`src/rtl/popcount18_weight_enum.sv`:
```
// Enumerates every N-bit vector of Hamming weight K in ascending order over a valid/ready stream.
// Optional exact popcount side-channel and on-line weight check under `POPCOUNT18_REF_EN.
module popcount18_weight_enum #(
    parameter int N  = 18,
    parameter int CW = 5,
    parameter int IW = 16
) (
    input  logic          clk,
    input  logic          rst_n,
    input  logic          start,
    input  logic [CW-1:0] k_in,
    input  logic          abort,
    output logic          vec_valid,
    input  logic          vec_ready,
    output logic [N-1:0]  vec_out,
    output logic [IW-1:0] vec_idx,
    output logic          vec_last,
    output logic          busy,
    output logic          done,
    output logic          err,
    output logic [CW-1:0] ref_count
);

    localparam int SW = $clog2(N + 1);
    localparam logic [CW-1:0] K_MAX = CW'(N);

    typedef enum logic [1:0] {S_IDLE, S_GEN, S_DONE} state_t;

    state_t        state, state_d;
    logic [N-1:0]  vec_d, vec_nxt, first_pat, last_pat;
    logic [IW-1:0] idx_d;
    logic          valid_d, err_d;
    logic [CW-1:0] k_reg, k_d;

    // Gosper's successor, widened by one bit so the carry out of the lowest run is kept
    logic [N:0]    v_x, c_x, r_x, t_x, gos;
    logic [SW-1:0] sh;
    logic          unused_msb;

    always_comb begin
        v_x = {1'b0, vec_out};
        c_x = v_x & (~v_x + (N+1)'(1));
        r_x = v_x + c_x;
        t_x = (r_x ^ v_x) >> 2;
        sh  = '0;
        for (int i = N; i >= 0; i--)
            if (c_x[i]) sh = SW'(i);
        gos = r_x | (t_x >> sh);
    end

    assign vec_nxt    = gos[N-1:0];
    assign unused_msb = gos[N];

    always_comb begin
        for (int i = 0; i < N; i++) begin
            first_pat[i] = (i < int'(k_in));
            last_pat[i]  = (i >= N - int'(k_reg));
        end
    end

    assign vec_last = vec_valid && (vec_out == last_pat);
    assign busy     = (state == S_GEN);
    assign done     = (state == S_DONE);

    always_comb begin
        state_d = state;
        vec_d   = vec_out;
        idx_d   = vec_idx;
        valid_d = vec_valid;
        k_d     = k_reg;
        err_d   = 1'b0;
        case (state)
            S_IDLE: begin
                if (start) begin
                    if (k_in > K_MAX) begin
                        err_d = 1'b1;
                    end else begin
                        state_d = S_GEN;
                        vec_d   = first_pat;
                        idx_d   = '0;
                        valid_d = 1'b1;
                        k_d     = k_in;
                    end
                end
            end
            S_GEN: begin
                // abort beats a simultaneous handshake
                if (abort) begin
                    state_d = S_IDLE;
                    valid_d = 1'b0;
                end else if (vec_valid && vec_ready) begin
                    if (vec_last) begin
                        state_d = S_DONE;
                        valid_d = 1'b0;
                    end else begin
                        vec_d = vec_nxt;
                        idx_d = vec_idx + IW'(1);
                    end
                end
            end
            S_DONE:  state_d = S_IDLE;
            default: state_d = S_IDLE;
        endcase
    end

    always_ff @(posedge clk or negedge rst_n) begin
        if (!rst_n) begin
            state     <= S_IDLE;
            vec_out   <= '0;
            vec_idx   <= '0;
            vec_valid <= 1'b0;
            k_reg     <= '0;
            err       <= 1'b0;
        end else begin
            state     <= state_d;
            vec_out   <= vec_d;
            vec_idx   <= idx_d;
            vec_valid <= valid_d;
            k_reg     <= k_d;
            err       <= err_d;
        end
    end

`ifdef POPCOUNT18_REF_EN
    function automatic logic [CW-1:0] popcnt(input logic [N-1:0] v);
        logic [CW-1:0] s;
        s = '0;
        for (int i = 0; i < N; i++) s = s + CW'(v[i]);
        return s;
    endfunction

    logic [CW-1:0] ref_q;

    // follows vec_d, so it holds through stalls exactly like vec_out
    always_ff @(posedge clk or negedge rst_n) begin
        if (!rst_n) ref_q <= '0;
        else        ref_q <= popcnt(vec_d);
    end

    assign ref_count = ref_q;

`ifndef SYNTHESIS
    a_weight: assert property (@(posedge clk) disable iff (!rst_n)
        vec_valid |-> (popcnt(vec_out) == k_reg))
        else $error("popcount of vec_out differs from target weight");
`endif
`else
    assign ref_count = '0;
`endif

endmodule

```
`config.mk`:
```
export PLATFORM = asap7
export DESIGN_NAME = popcount18_weight_enum
export DESIGN_NICKNAME = d
export VERILOG_FILES = /design/src/rtl/popcount18_weight_enum.sv
export SDC_FILE = /design/constraint.sdc
export NUM_CORES = 1
export LEC_CHECK = 0
export BUFFER_PORTS_ARGS = -buffer_cell BUFx2_ASAP7_75t_R
export CORE_MARGIN = 1
export CORE_UTILIZATION = 39
export CORNER = TC
export CTS_CLUSTER_DIAMETER = 5
export CTS_CLUSTER_SIZE = 12
export DETAILED_ROUTE_END_ITERATION = 10
export SYNTH_ARGS = -nofsm -noshare
export SYNTH_HDL_FRONTEND = slang
export SYNTH_SLANG_ARGS = --single-unit
```
`constraint.sdc`:
```
# times in ps, capacitances in fF
create_clock -name clk -period 450 [get_ports clk]
set_input_delay 90 -clock clk [delete_from_list [all_inputs] [get_ports clk]]
set_output_delay 90 -clock clk [all_outputs]
set_load 1 [all_outputs]
```
==> results of run 1 <==
[kinds of logic after synthesis]
| kind of cell | synth area share |
|---|---|
| other | 0.00121 |
| buffers and inverters | 0.0917 |
| flip-flops | 0.226 |
| AO/OA/AOI/OAI | 0.363 |
| XOR/XNOR | 0.0445 |
| AND/OR/NAND/NOR | 0.273 |
[layout make-up]
class,instances,area [sq um],share of cell area
Sequential cell,43,16.3,0.185
Tap cell,100,2.92,0.0331
Tie cell,48,2.10,0.0238
Inverter,56,2.45,0.0278
Clock buffer,8,0.933,0.0106
Multi-Input combinational cell,469,49.1,0.557
Timing Repair Buffer,162,14.4,0.163
[where the power goes]
group	leakage (nW)	internal (W)	switching, W
sequential	7.08	0.000149	0.0000434
combinational	73.2	0.000454	0.000404
clock	1.14	0.0000372	0.0000390
[cells in the mapped netlist (all sizes together), types with 2 or more instances]
master,n
OR2,25
AO21,79
AO32,4
AOI22,2
OA211,39
OR4,7
AO221,15
OR3,41
NAND3,3
AOI211,2
OR5,2
DFFASRHQN,43
AOI21,7
AO22,6
OAI22,7
OA21,48
AND3,30
NOR2,24
AOI221,4
INV,56
NAND2,28
AND5,3
AND4,24
AND2,26
BUF,53
OAI21,17
XOR2,3
XNOR2,17
AO211,2
[worst max-delay path by stage]
stage	start	cells past startpoint	to	slack [ps]
floorplan	vec_out[0]	14	vec_out[0]	-7
CTS	k_reg[2]	7	vec_last	-8
finish	k_reg[2]	7	vec_last	-5
global route	k_reg[2]	7	vec_last	-13
detailed placement	vec_out[7]	12	vec_out[15]	-7
global placement	vec_out[7]	12	vec_out[15]	-4
[worst register-to-register path, delay by kind of cell (launching register included)]
| kind | cells | stage delay [ps] |
|---|---|---|
| buf+inv | 1 | 30 |
| flops | 1 | 79 |
| compound gates | 9 | 257 |
| simple gates | 2 | 68 |
[routing by layer]
metal	global-route usage	share of wire
M7	0	0
M6	0	0
M5	0.0216	0.023
M4	0.0288	0.12
M3	0.219	0.50
M2	0.239	0.36
[repair_timing]
item / in CTS / in global routing
pin swaps: 6 / 30
setup buffers: 7 / 20
endpoints found under the setup margin: 10 / 15
resized for setup: 8 / 7
hold buffers: 0 / 0
[metrics by stage]
stage	util	total power, W	instances
2_1_floorplan	-	0.000806	669
3_3_place_gp	0.462	0.000995	852
3_5_place_dp	0.462	0.000998	852
4_1_cts	0.471	0.00109	866
5_1_grt	0.482	0.00116	886
6_report	0.482	0.00113	886
==> summary.md, run 1 <==
| Metric | Value |
|---|---|
| Worst hold endpoint | err |
| Drt drc | 0 |
| Worst Hold Class | in -> reg |
| Reg2Reg Depth | 12 |
| Sequential element share of the synthesized area | 0.226 |
| DR vias | 6951 |
| Critical Path Sink Type | primary output |
| Row cnt | 50 |
| Die ar. | ~240 sq um |
| Syn_area_per_cell | about 0.12 sq um |
| Failing checks | setup timing |
| Static Leak | about 80 nW |
| PwrDens | between 10000 and 15000 mW/mm^2 |
| Nets@finish | roughly 800 |
| Max clock buf depth | 2 |
| Critical path required time | roughly 360 ps |
| Synth Register Bits | 43 |
| Most frequent cells in the layout | BUFx3, AO21x1, INVx1, OA21x2, BUFx2 |
| Startpoint types | register |
| Clock-pin slew on the worst setup and hold paths | ~26 ps |
| Arrival time of the worst setup path | between 300 and 400 ps |
| First-pass GRT wire length | approximately 3200 microns |
| Commonest non-fill, non-tap cell in the layout | BUFx3 |
| Synth warn | 1 |
| Max cap viols | 0 |
| Drt wl/cell | approximately 2.5 microns |
| Mapped Cells | ~620 |
| Clk sink count | 43 |
| Max Slew Vio Count | 0 |
| M2 wire length | slightly below 800 microns |
| Routed M4 length | approximately 260 microns |
| Diode count | 0 |
| Core area | around 180 sq um |
| Endpoints failing hold | 0 |
| Hold WS | approximately 46 ps |
| Largest net degree at the start of global routing | between 40 and 50 |
| Detailed Place HPWL | between 1500 and 2000 microns |
| Sum of negative setup slack | -6.46 ps |
| Worst slew pin tran | approximately 200 ps |
| Synth Cell Area | slightly above 70 sq um |
| # fillers | around 960 |
| Synth area leader | DFFASRHQNx1 |
| Initial DRT Pass Iterations | 4 |
| Initial DRC Count | about 200 |
| Status | complete, but fails checks |
| Vias in the first global route | 6017 |
| M3 WL | approximately 1100 microns |
| Largest delay share family, worst path | simple AND/OR/NAND/NOR gates |
| # setup viols final | 3 |
| Layout Skew | around 4 ps |
| Hold Crit Start | start |
| CP bufs+invs | 2 |
| R2r setup slk | -1 ps |
| Die H | ~16 microns |
| Max stage delay on crit path | roughly 85 ps |
| CP Class | reg -> out |
| Asr flop ratio synth | 1.00 |
| WL final | between 2000 and 2500 microns |
| Top cell type's share of synthesized area | 0.226 |
| Largest register FFs | 18 |
| Final Critical Period | roughly 450 ps |
| Slowest stage cell, crit path | DFFASRHQNx1 |
| Synthesis-to-finish area growth | 22.4% |
| Global Route Usage Sum | 0.105 |
| Via/cell ratio | approximately 7.8 |
| Top FF cell, synth | DFFASRHQNx1 |
| Max Fclk | roughly 2.2 GHz |
| Hold path cells | 2 |
| Worst-path fanout max | 8 |
| Post-DP Area | 84.5 sq um |
| Worst-case vdd ir drop | approximately 0.0026 V |
| Synth area leaders | DFFASRHQNx1, AO21x1, OA21x2, OA211x2, OR3x1 |
| Worst-skew pair later-pin latency | slightly below 60 ps |
| Remaining Overflow, GRT | 0 |
| Share of layout cells above drive strength 1 | 0.434 |
| Synth cell types | 39 |
| Starting Density | 0.394 |
| RSZ-0062 raised after global routing | yes |
| Die X | between 15 and 20 microns |
| # IOs | 54 |
| Dpl ws | -7.47 ps |
| Slack of the critical path | -4.73 ps |
| Worst flop-to-flop path startpoint | vec_out[5] |
| CTS buffer count | 5 |
| R2r endpoint | vec_out[9] |
| CTS tree | done |
| H-tree Lvls | 2 |
| Final period utilization | 1.01 |
| Gpl congestion | roughly 0.67 |
| Final ANT Viol Nets | 0 |
| Number of buffers added on ports | 48 |
| Clk Tree Root Cell | BUFx4 |
| Slew headroom | 0.363 |
| Worst path cell trace | BUFx3 -> OA211x2 -> XNOR2x2 -> AND4x1 -> AND4x1 -> AND4x2 -> BUFx3 |
| Post-Layout Inst Area | 88.2 sq um |
Note: power is estimated with default switching activity, not from simulation.
==> run 2: changes to the inputs <==
clock period = 570 ps   (was 450 ps; I/O delays follow)
==> summary.md, run 2 (same netlist as run 1, synthesis figures left out) <==
| Metric | Value |
|---|---|
| Status | completed |
| DR vias | 6454 (-7.2%) |
| Worst-path fanout max | 33 (+25) |
| Worst slew pin tran | 210 ps (+6.40 ps) |
| Post-CTS Resized | 0 (-8) |
| Switching portion of total power | 0.459 (+0.0277) |
| Number of buffers added on ports | 48 (unchanged) |
| Die ar. | 243 sq um (unchanged) |
| Drt drc | 0 (unchanged) |
| WL final | 2070 microns (-5.2%) |
| Clk Tree Root Cell | BUFx4 |
| Initial DRC Count | 210 (+2.4%) |
| Final Non-Filler Cells | 794 (-10%) |
| Worst-skew pair later-pin latency | 58 ps (-2 ps) |
| P_sw | 0.000360 W (-26%) |
| Sum of negative setup slack | 0 ps (+6.46 ps) |
| # setup viols final | 0 (-3) |
| Global Route Usage Sum | 0.101 (-0.00431) |
| Int Pwr | 0.000423 W (-34%) |
| Largest register FFs | 18 (unchanged) |
| Starting Density | 0.394 (unchanged) |
| DP Cell Count | 788 (-7.5%) |
| Critical Path Sink Type | register |
| Worst path cell trace | OR2x2 -> OA21x2 -> XNOR2x2 -> OA211x2 -> AND4x1 -> AND4x1 -> NOR2x2 -> NOR2x1 -> BUFx3 -> OR3x1 -> AO221x1 -> OA211x2 |
| H-tree Lvls | 2 (unchanged) |
| Diode count | 0 (unchanged) |
| RSZ-0062 raised after global routing | no |
| Share of layout cells above drive strength 1 | 0.350 (-0.0837) |
| Post-CTS setup buffers | 0 (-7) |
| Max Slew Vio Count | 0 (unchanged) |
| Startpoint types | register |
| Most frequent cells in the layout | AO21x1, INVx1, BUFx2, OA21x2 |
| Detailed Place HPWL | 1570 microns (-7.5%) |
| CTS buffer count | 5 (unchanged) |
| Die H | 15.6 microns (unchanged) |
| CTS tree | done |
| Finished Core Util | 0.432 (-0.0503) |
| Layout Skew | 3.97 ps (-0.0225 ps) |
| Largest delay share family, worst path | simple AND/OR/NAND/NOR gates |
| Max clock buf depth | 2 (unchanged) |
| Vias in the first global route | 5665 (-5.9%) |
| First-pass GRT wire length | 3130 microns (-3.5%) |
| Logic pwr share | 0.734 (-0.028) |
| Via/cell ratio | 8.13 (+3.6%) |
| CP bufs+invs | 1 (-1) |
| Drt wl/cell | 2.61 microns (+5.8%) |
| Nets@finish | 705 (-11%) |
| # hold bufs at CTS | 0 (unchanged) |
| Static Leak | 64.1 nW (-21%) |
| # IOs | 54 (unchanged) |
| Largest net degree at the start of global routing | 44 (unchanged) |
| Synthesis-to-finish area growth | 9.66% |
| Dpl ws | 46.3 ps (+53.8 ps) |
| Final ANT Viol Nets | 0 (unchanged) |
| Final period utilization | 0.946 |
| Final Critical Period | approximately 540 ps |
| Remaining Overflow, GRT | 0 (unchanged) |
| Critical path required time | 624 ps (+264 ps) |
| Slowest stage cell, crit path | DFFASRHQNx1 |
| Arrival time of the worst setup path | 593 ps (+228 ps) |
| Endpoints failing hold | 0 (unchanged) |
| Max stage delay on crit path | 98 ps (+13 ps) |
| Worst-case vdd ir drop | 0.00242 V (-8.5%) |
| Gpl congestion | 0.668 (+0.41%) |
| Core area | 183 sq um (unchanged) |
| Die X | 15.6 microns (unchanged) |
| Commonest non-fill, non-tap cell in the layout | AO21x1 |
| Clock share of power | 0.059 (-0.009) |
| Clk sink count | 43 (unchanged) |
| Slew headroom | 0.343 (-0.0200) |
| Clock-pin slew on the worst setup and hold paths | 24 ps (about the same) |
| Row cnt | 50 (unchanged) |
| Worst Hold Class | reg -> reg |
| Initial DRT Pass Iterations | 4 (unchanged) |
| Register share of total power | 0.207 (+0.036) |
| Slack of the critical path | 31.0 ps (+35.8 ps) |
| Max Fclk | 1.86 GHz |
| Max cap viols | 0 (unchanged) |
| CP Class | reg -> reg |
| PwrDens | 9920 mW/mm^2 (-22%) |
[run 2: per-layer routing]
metal  global-route usage  vias up  routed length (microns)
M1                      -     2345                        -
M2                  0.239     3531                      730
M3                  0.209      534                     1020
M4                 0.0238       44                      278
M5                 0.0152        0                       43
M6                      0        0                        0
M7                      0        -                        0
[run 2: area by class of cell]
cell class / count / area [sq um]
Multi-Input combinational cell: 469 / 49.0
Timing Repair Buffer: 72 / 5.60
Sequential cell: 43 / 16.3
Tie cell: 48 / 2.10
Tap cell: 100 / 2.92
Inverter: 56 / 2.45
Clock buffer: 6 / 0.583
Fill cell: 955 / 104
[run 2: metrics by stage]
step                      hold WS [ps]  power, W  cell area (sq um)
after global placement            60.3  0.000731               78.4
after detailed placement          61.0  0.000732               78.4
after global routing              63.4  0.000812               79.0
after CTS                         60.8  0.000779               79.0
after floorplan                   58.3  0.000637               74.0
final                             61.0  0.000783               79.0
[run 2: worst paths after layout]
| path | from | to | slack (ps) | cells after the start |
|---|---|---|---|---|
| max | k_reg[3] | vec_out[7] | 31 | 12 |
| min | vec_idx[9] | vec_idx[9] | 61 | 1 |
| max reg2reg | k_reg[3] | vec_out[7] | 31 | 12 |
| min reg2reg | vec_idx[9] | vec_idx[9] | 61 | 1 |
| max in group asynchronous | rst_n | vec_idx[1] | 436 | 1 |
| min in group asynchronous | rst_n | state[0] | 88 | 1 |
[run 2: power groups by stage]
stage	logic (W)	clock network, W	registers (W)
floorplan	0.000489	0	0.000147
global placement	0.000568	0	0.000164
detailed placement	0.000568	0	0.000164
CTS	0.000571	0.0000469	0.000162
global route	0.000597	0.0000495	0.000165
finish	0.000575	0.0000464	0.000162
==> run 3: changes to the inputs <==
ABC_AREA = 1   (was not set)
==> summary.md, run 3 <==
| Metric | Value |
|---|---|
| Status | completed |
| Post-CTS Resized | 0 (unchanged) |
| # hold bufs at CTS | 0 (unchanged) |
| Nets@finish | 866 (+23%) |
| Reg2Reg Depth | 16 (+4) |
| Share of layout cells above drive strength 1 | 0.228 (-0.123) |
| Global Route Usage Sum | 0.0922 (-0.00853) |
| Mapped Cells | 775 (+24%) |
| Core area | 217 sq um (+18%) |
| Arrival time of the worst setup path | 401 ps (-193 ps) |
| Sequential element share of the synthesized area | 0.188 (-0.0384) |
| Largest delay share family, worst path | flip-flops |
| Die ar. | 286 sq um (+18%) |
| Endpoints failing hold | 0 (unchanged) |
| Startpoint types | register |
| Synth area leader | DFFASRHQNx1 |
| Worst hold endpoint | vec_idx[6] |
| Post-CTS setup buffers | 0 (unchanged) |
| # IOs | 54 (unchanged) |
| Max stage delay on crit path | 92 ps (-6 ps) |
| CTS tree | done |
| RSZ-0062 raised after global routing | no |
| First-pass GRT wire length | 3280 microns (+4.9%) |
| PwrDens | 9780 mW/mm^2 (-1.4%) |
| Critical path required time | 456 ps (-168 ps) |
| # fillers | 1213 (+27%) |
| Worst-case vdd ir drop | 0.00295 V (+22%) |
| Synthesis-to-finish area growth | 8.27% |
| Largest register FFs | 18 (unchanged) |
| Hold path cells | 1 (unchanged) |
| Slew headroom | 0.338 (-0.00491) |
| Via/cell ratio | 7.15 (-12%) |
| Initial DRT Pass Iterations | 3 (-1) |
| Clk Tree Root Cell | BUFx4 |
| Gpl congestion | 0.602 (-9.9%) |
| Synth Register Bits | 43 (unchanged) |
| Count leader, synth | INVx1 |
| Top cell type's share of synthesized area | 0.188 (-0.0384) |
| Vias in the first global route | 6003 (+6.0%) |
| Synth area leaders | DFFASRHQNx1, NAND2x1, OAI21x1, NOR2x1, AOI21x1 |
| Clk sink count | 43 (unchanged) |
| Layout Skew | 3.83 ps (-0.142 ps) |
| Row cnt | 54 (+8.0%) |
| Remaining Overflow, GRT | 0 (unchanged) |
| Slowest stage cell, crit path | DFFASRHQNx1 |
| Diode count | 0 (unchanged) |
| Number of buffers added on ports | 48 (unchanged) |
| Max clock buf depth | 2 (unchanged) |
| Clock-pin slew on the worst setup and hold paths | 26 ps (+2 ps) |
| Final period utilization | 0.903 (-0.0429) |
| Top FF cell, synth | DFFASRHQNx1 |
| Largest net degree at the start of global routing | 44 (unchanged) |
| Asr flop ratio synth | 1.00 (unchanged) |
| Synth top cells by count | INVx1, NAND2x1, NOR2x1 |
| Max cap viols | 0 (unchanged) |
| Max Fclk | 1.94 GHz (+4.7%) |
| Starting Density | 0.401 (+0.00705) |
| Die H | 16.9 microns (+8.5%) |
| # setup viols final | 0 (unchanged) |
| Drt wl/cell | 2.25 microns (-14%) |
| Critical Path Sink Type | primary output |
| R2r endpoint | vec_out[3] |
| Most frequent cells in the layout | INVx1, NAND2x1, NOR2x1, OAI21x1, AO21x1 |
| Worst-path fanout max | 7 (-79%) |
| Die X | 16.9 microns (+8.5%) |
| Detailed Place HPWL | 1790 microns (+14%) |
| R2r setup slk | 70 ps (+39 ps) |
| Worst Hold Class | reg -> reg |
| Hold Crit Start | vec_idx[6] |
| Worst-skew pair later-pin latency | 60 ps (+2 ps) |
| CTS buffer count | 5 (unchanged) |
| Synth cell types | 44 (+13%) |
| WL final | 2170 microns (+4.6%) |
| Final ANT Viol Nets | 0 (unchanged) |
| Max Slew Vio Count | 0 (unchanged) |
| Worst path cell trace | INVx2 -> AO21x1 -> AO21x1 -> XOR2x2 -> INVx1 -> AND3x1 -> AND4x1 -> NAND2x1 -> INVx1 -> BUFx2 |
| Final Critical Period | 515 ps (-24.4 ps) |
| Static Leak | 71.7 nW (+12%) |
| Drt drc | 0 (unchanged) |
| Hold WS | 57.7 ps (-3.29 ps) |
| Commonest non-fill, non-tap cell in the layout | INVx1 |
| Worst flop-to-flop path startpoint | vec_out[0] |
| Worst slew pin tran | 212 ps (+1.57 ps) |
| DR vias | 6896 (+6.8%) |
| Sum of negative setup slack | 0 ps (unchanged) |
| Synth warn | 1 (unchanged) |
| CP bufs+invs | 4 (+3) |
| Syn_area_per_cell | 0.112 sq um (-3.2%) |
| CP Class | reg -> out |
| Synth Cell Area | 86.8 sq um (+20%) |
| Initial DRC Count | 66 (-69%) |
| H-tree Lvls | 2 (unchanged) |
==> run 3: area by class of cell <==
| type | instances | area [sq um] | area share |
|---|---|---|---|
| Multi-Input combinational cell | 582 | 61.6 | 0.656 |
| Sequential cell | 43 | 16.3 | 0.174 |
| Inverter | 117 | 5.39 | 0.0574 |
| Timing Repair Buffer | 59 | 4.52 | 0.0481 |
| Tap cell | 108 | 3.15 | 0.0335 |
| Tie cell | 48 | 2.10 | 0.0224 |
| Clock buffer | 7 | 0.787 | 0.00838 |
| Clock inverter | 1 | 0.0875 | 0.000931 |
==> run 3: routing by layer <==
metal	routed length, microns	global-route usage	up-vias
M2	871	0.225	3864
M5	27	0.0116	0
M3	1080	0.188	349
M1	-	-	2640
M4	192	0.0204	43
M6	0	0	0
M7	0	0	-
==> run 3: through the flow <==
stage	worst slack, ps	cell area [sq um]	power [W]	utilization	std cells
after global routing	41.1	93.9	0.000958	0.434	965
final	55.5	93.9	0.000918	0.434	965
after floorplan	134	88.8	0.000785	-	821
after CTS	54.9	93.9	0.000921	0.434	965
after global placement	75.7	93.0	0.000864	0.430	957
after detailed placement	69.0	93.0	0.000863	0.430	957
==> run 3: how the worst max path moves through the flow <==
stage               startpoint  slack (ps)          end  depth (start not counted)
floorplan           vec_out[0]         134  vec_out[15]                         13
global placement    vec_out[0]          76   vec_out[3]                         16
detailed placement  vec_out[2]          69   vec_out[3]                         15
CTS                   k_reg[4]          55     vec_last                         10
global route          k_reg[4]          41     vec_last                         10
finish                k_reg[4]          55     vec_last                         10
==> run 3: report_power, final <==
group / total (W) / internal [W] / switching (W)
combinational: 0.000706 / 0.000274 / 0.000431
clock: 0.0000577 / 0.0000258 / 0.0000319
sequential: 0.000155 / 0.000108 / 0.0000475
==> run 3: kinds of logic after synthesis <==
kind of cell,synth area share
simple gates,0.374
xor+xnor,0.0370
flops,0.188
other cells,0.00101
buf+inv,0.101
compound gates,0.299
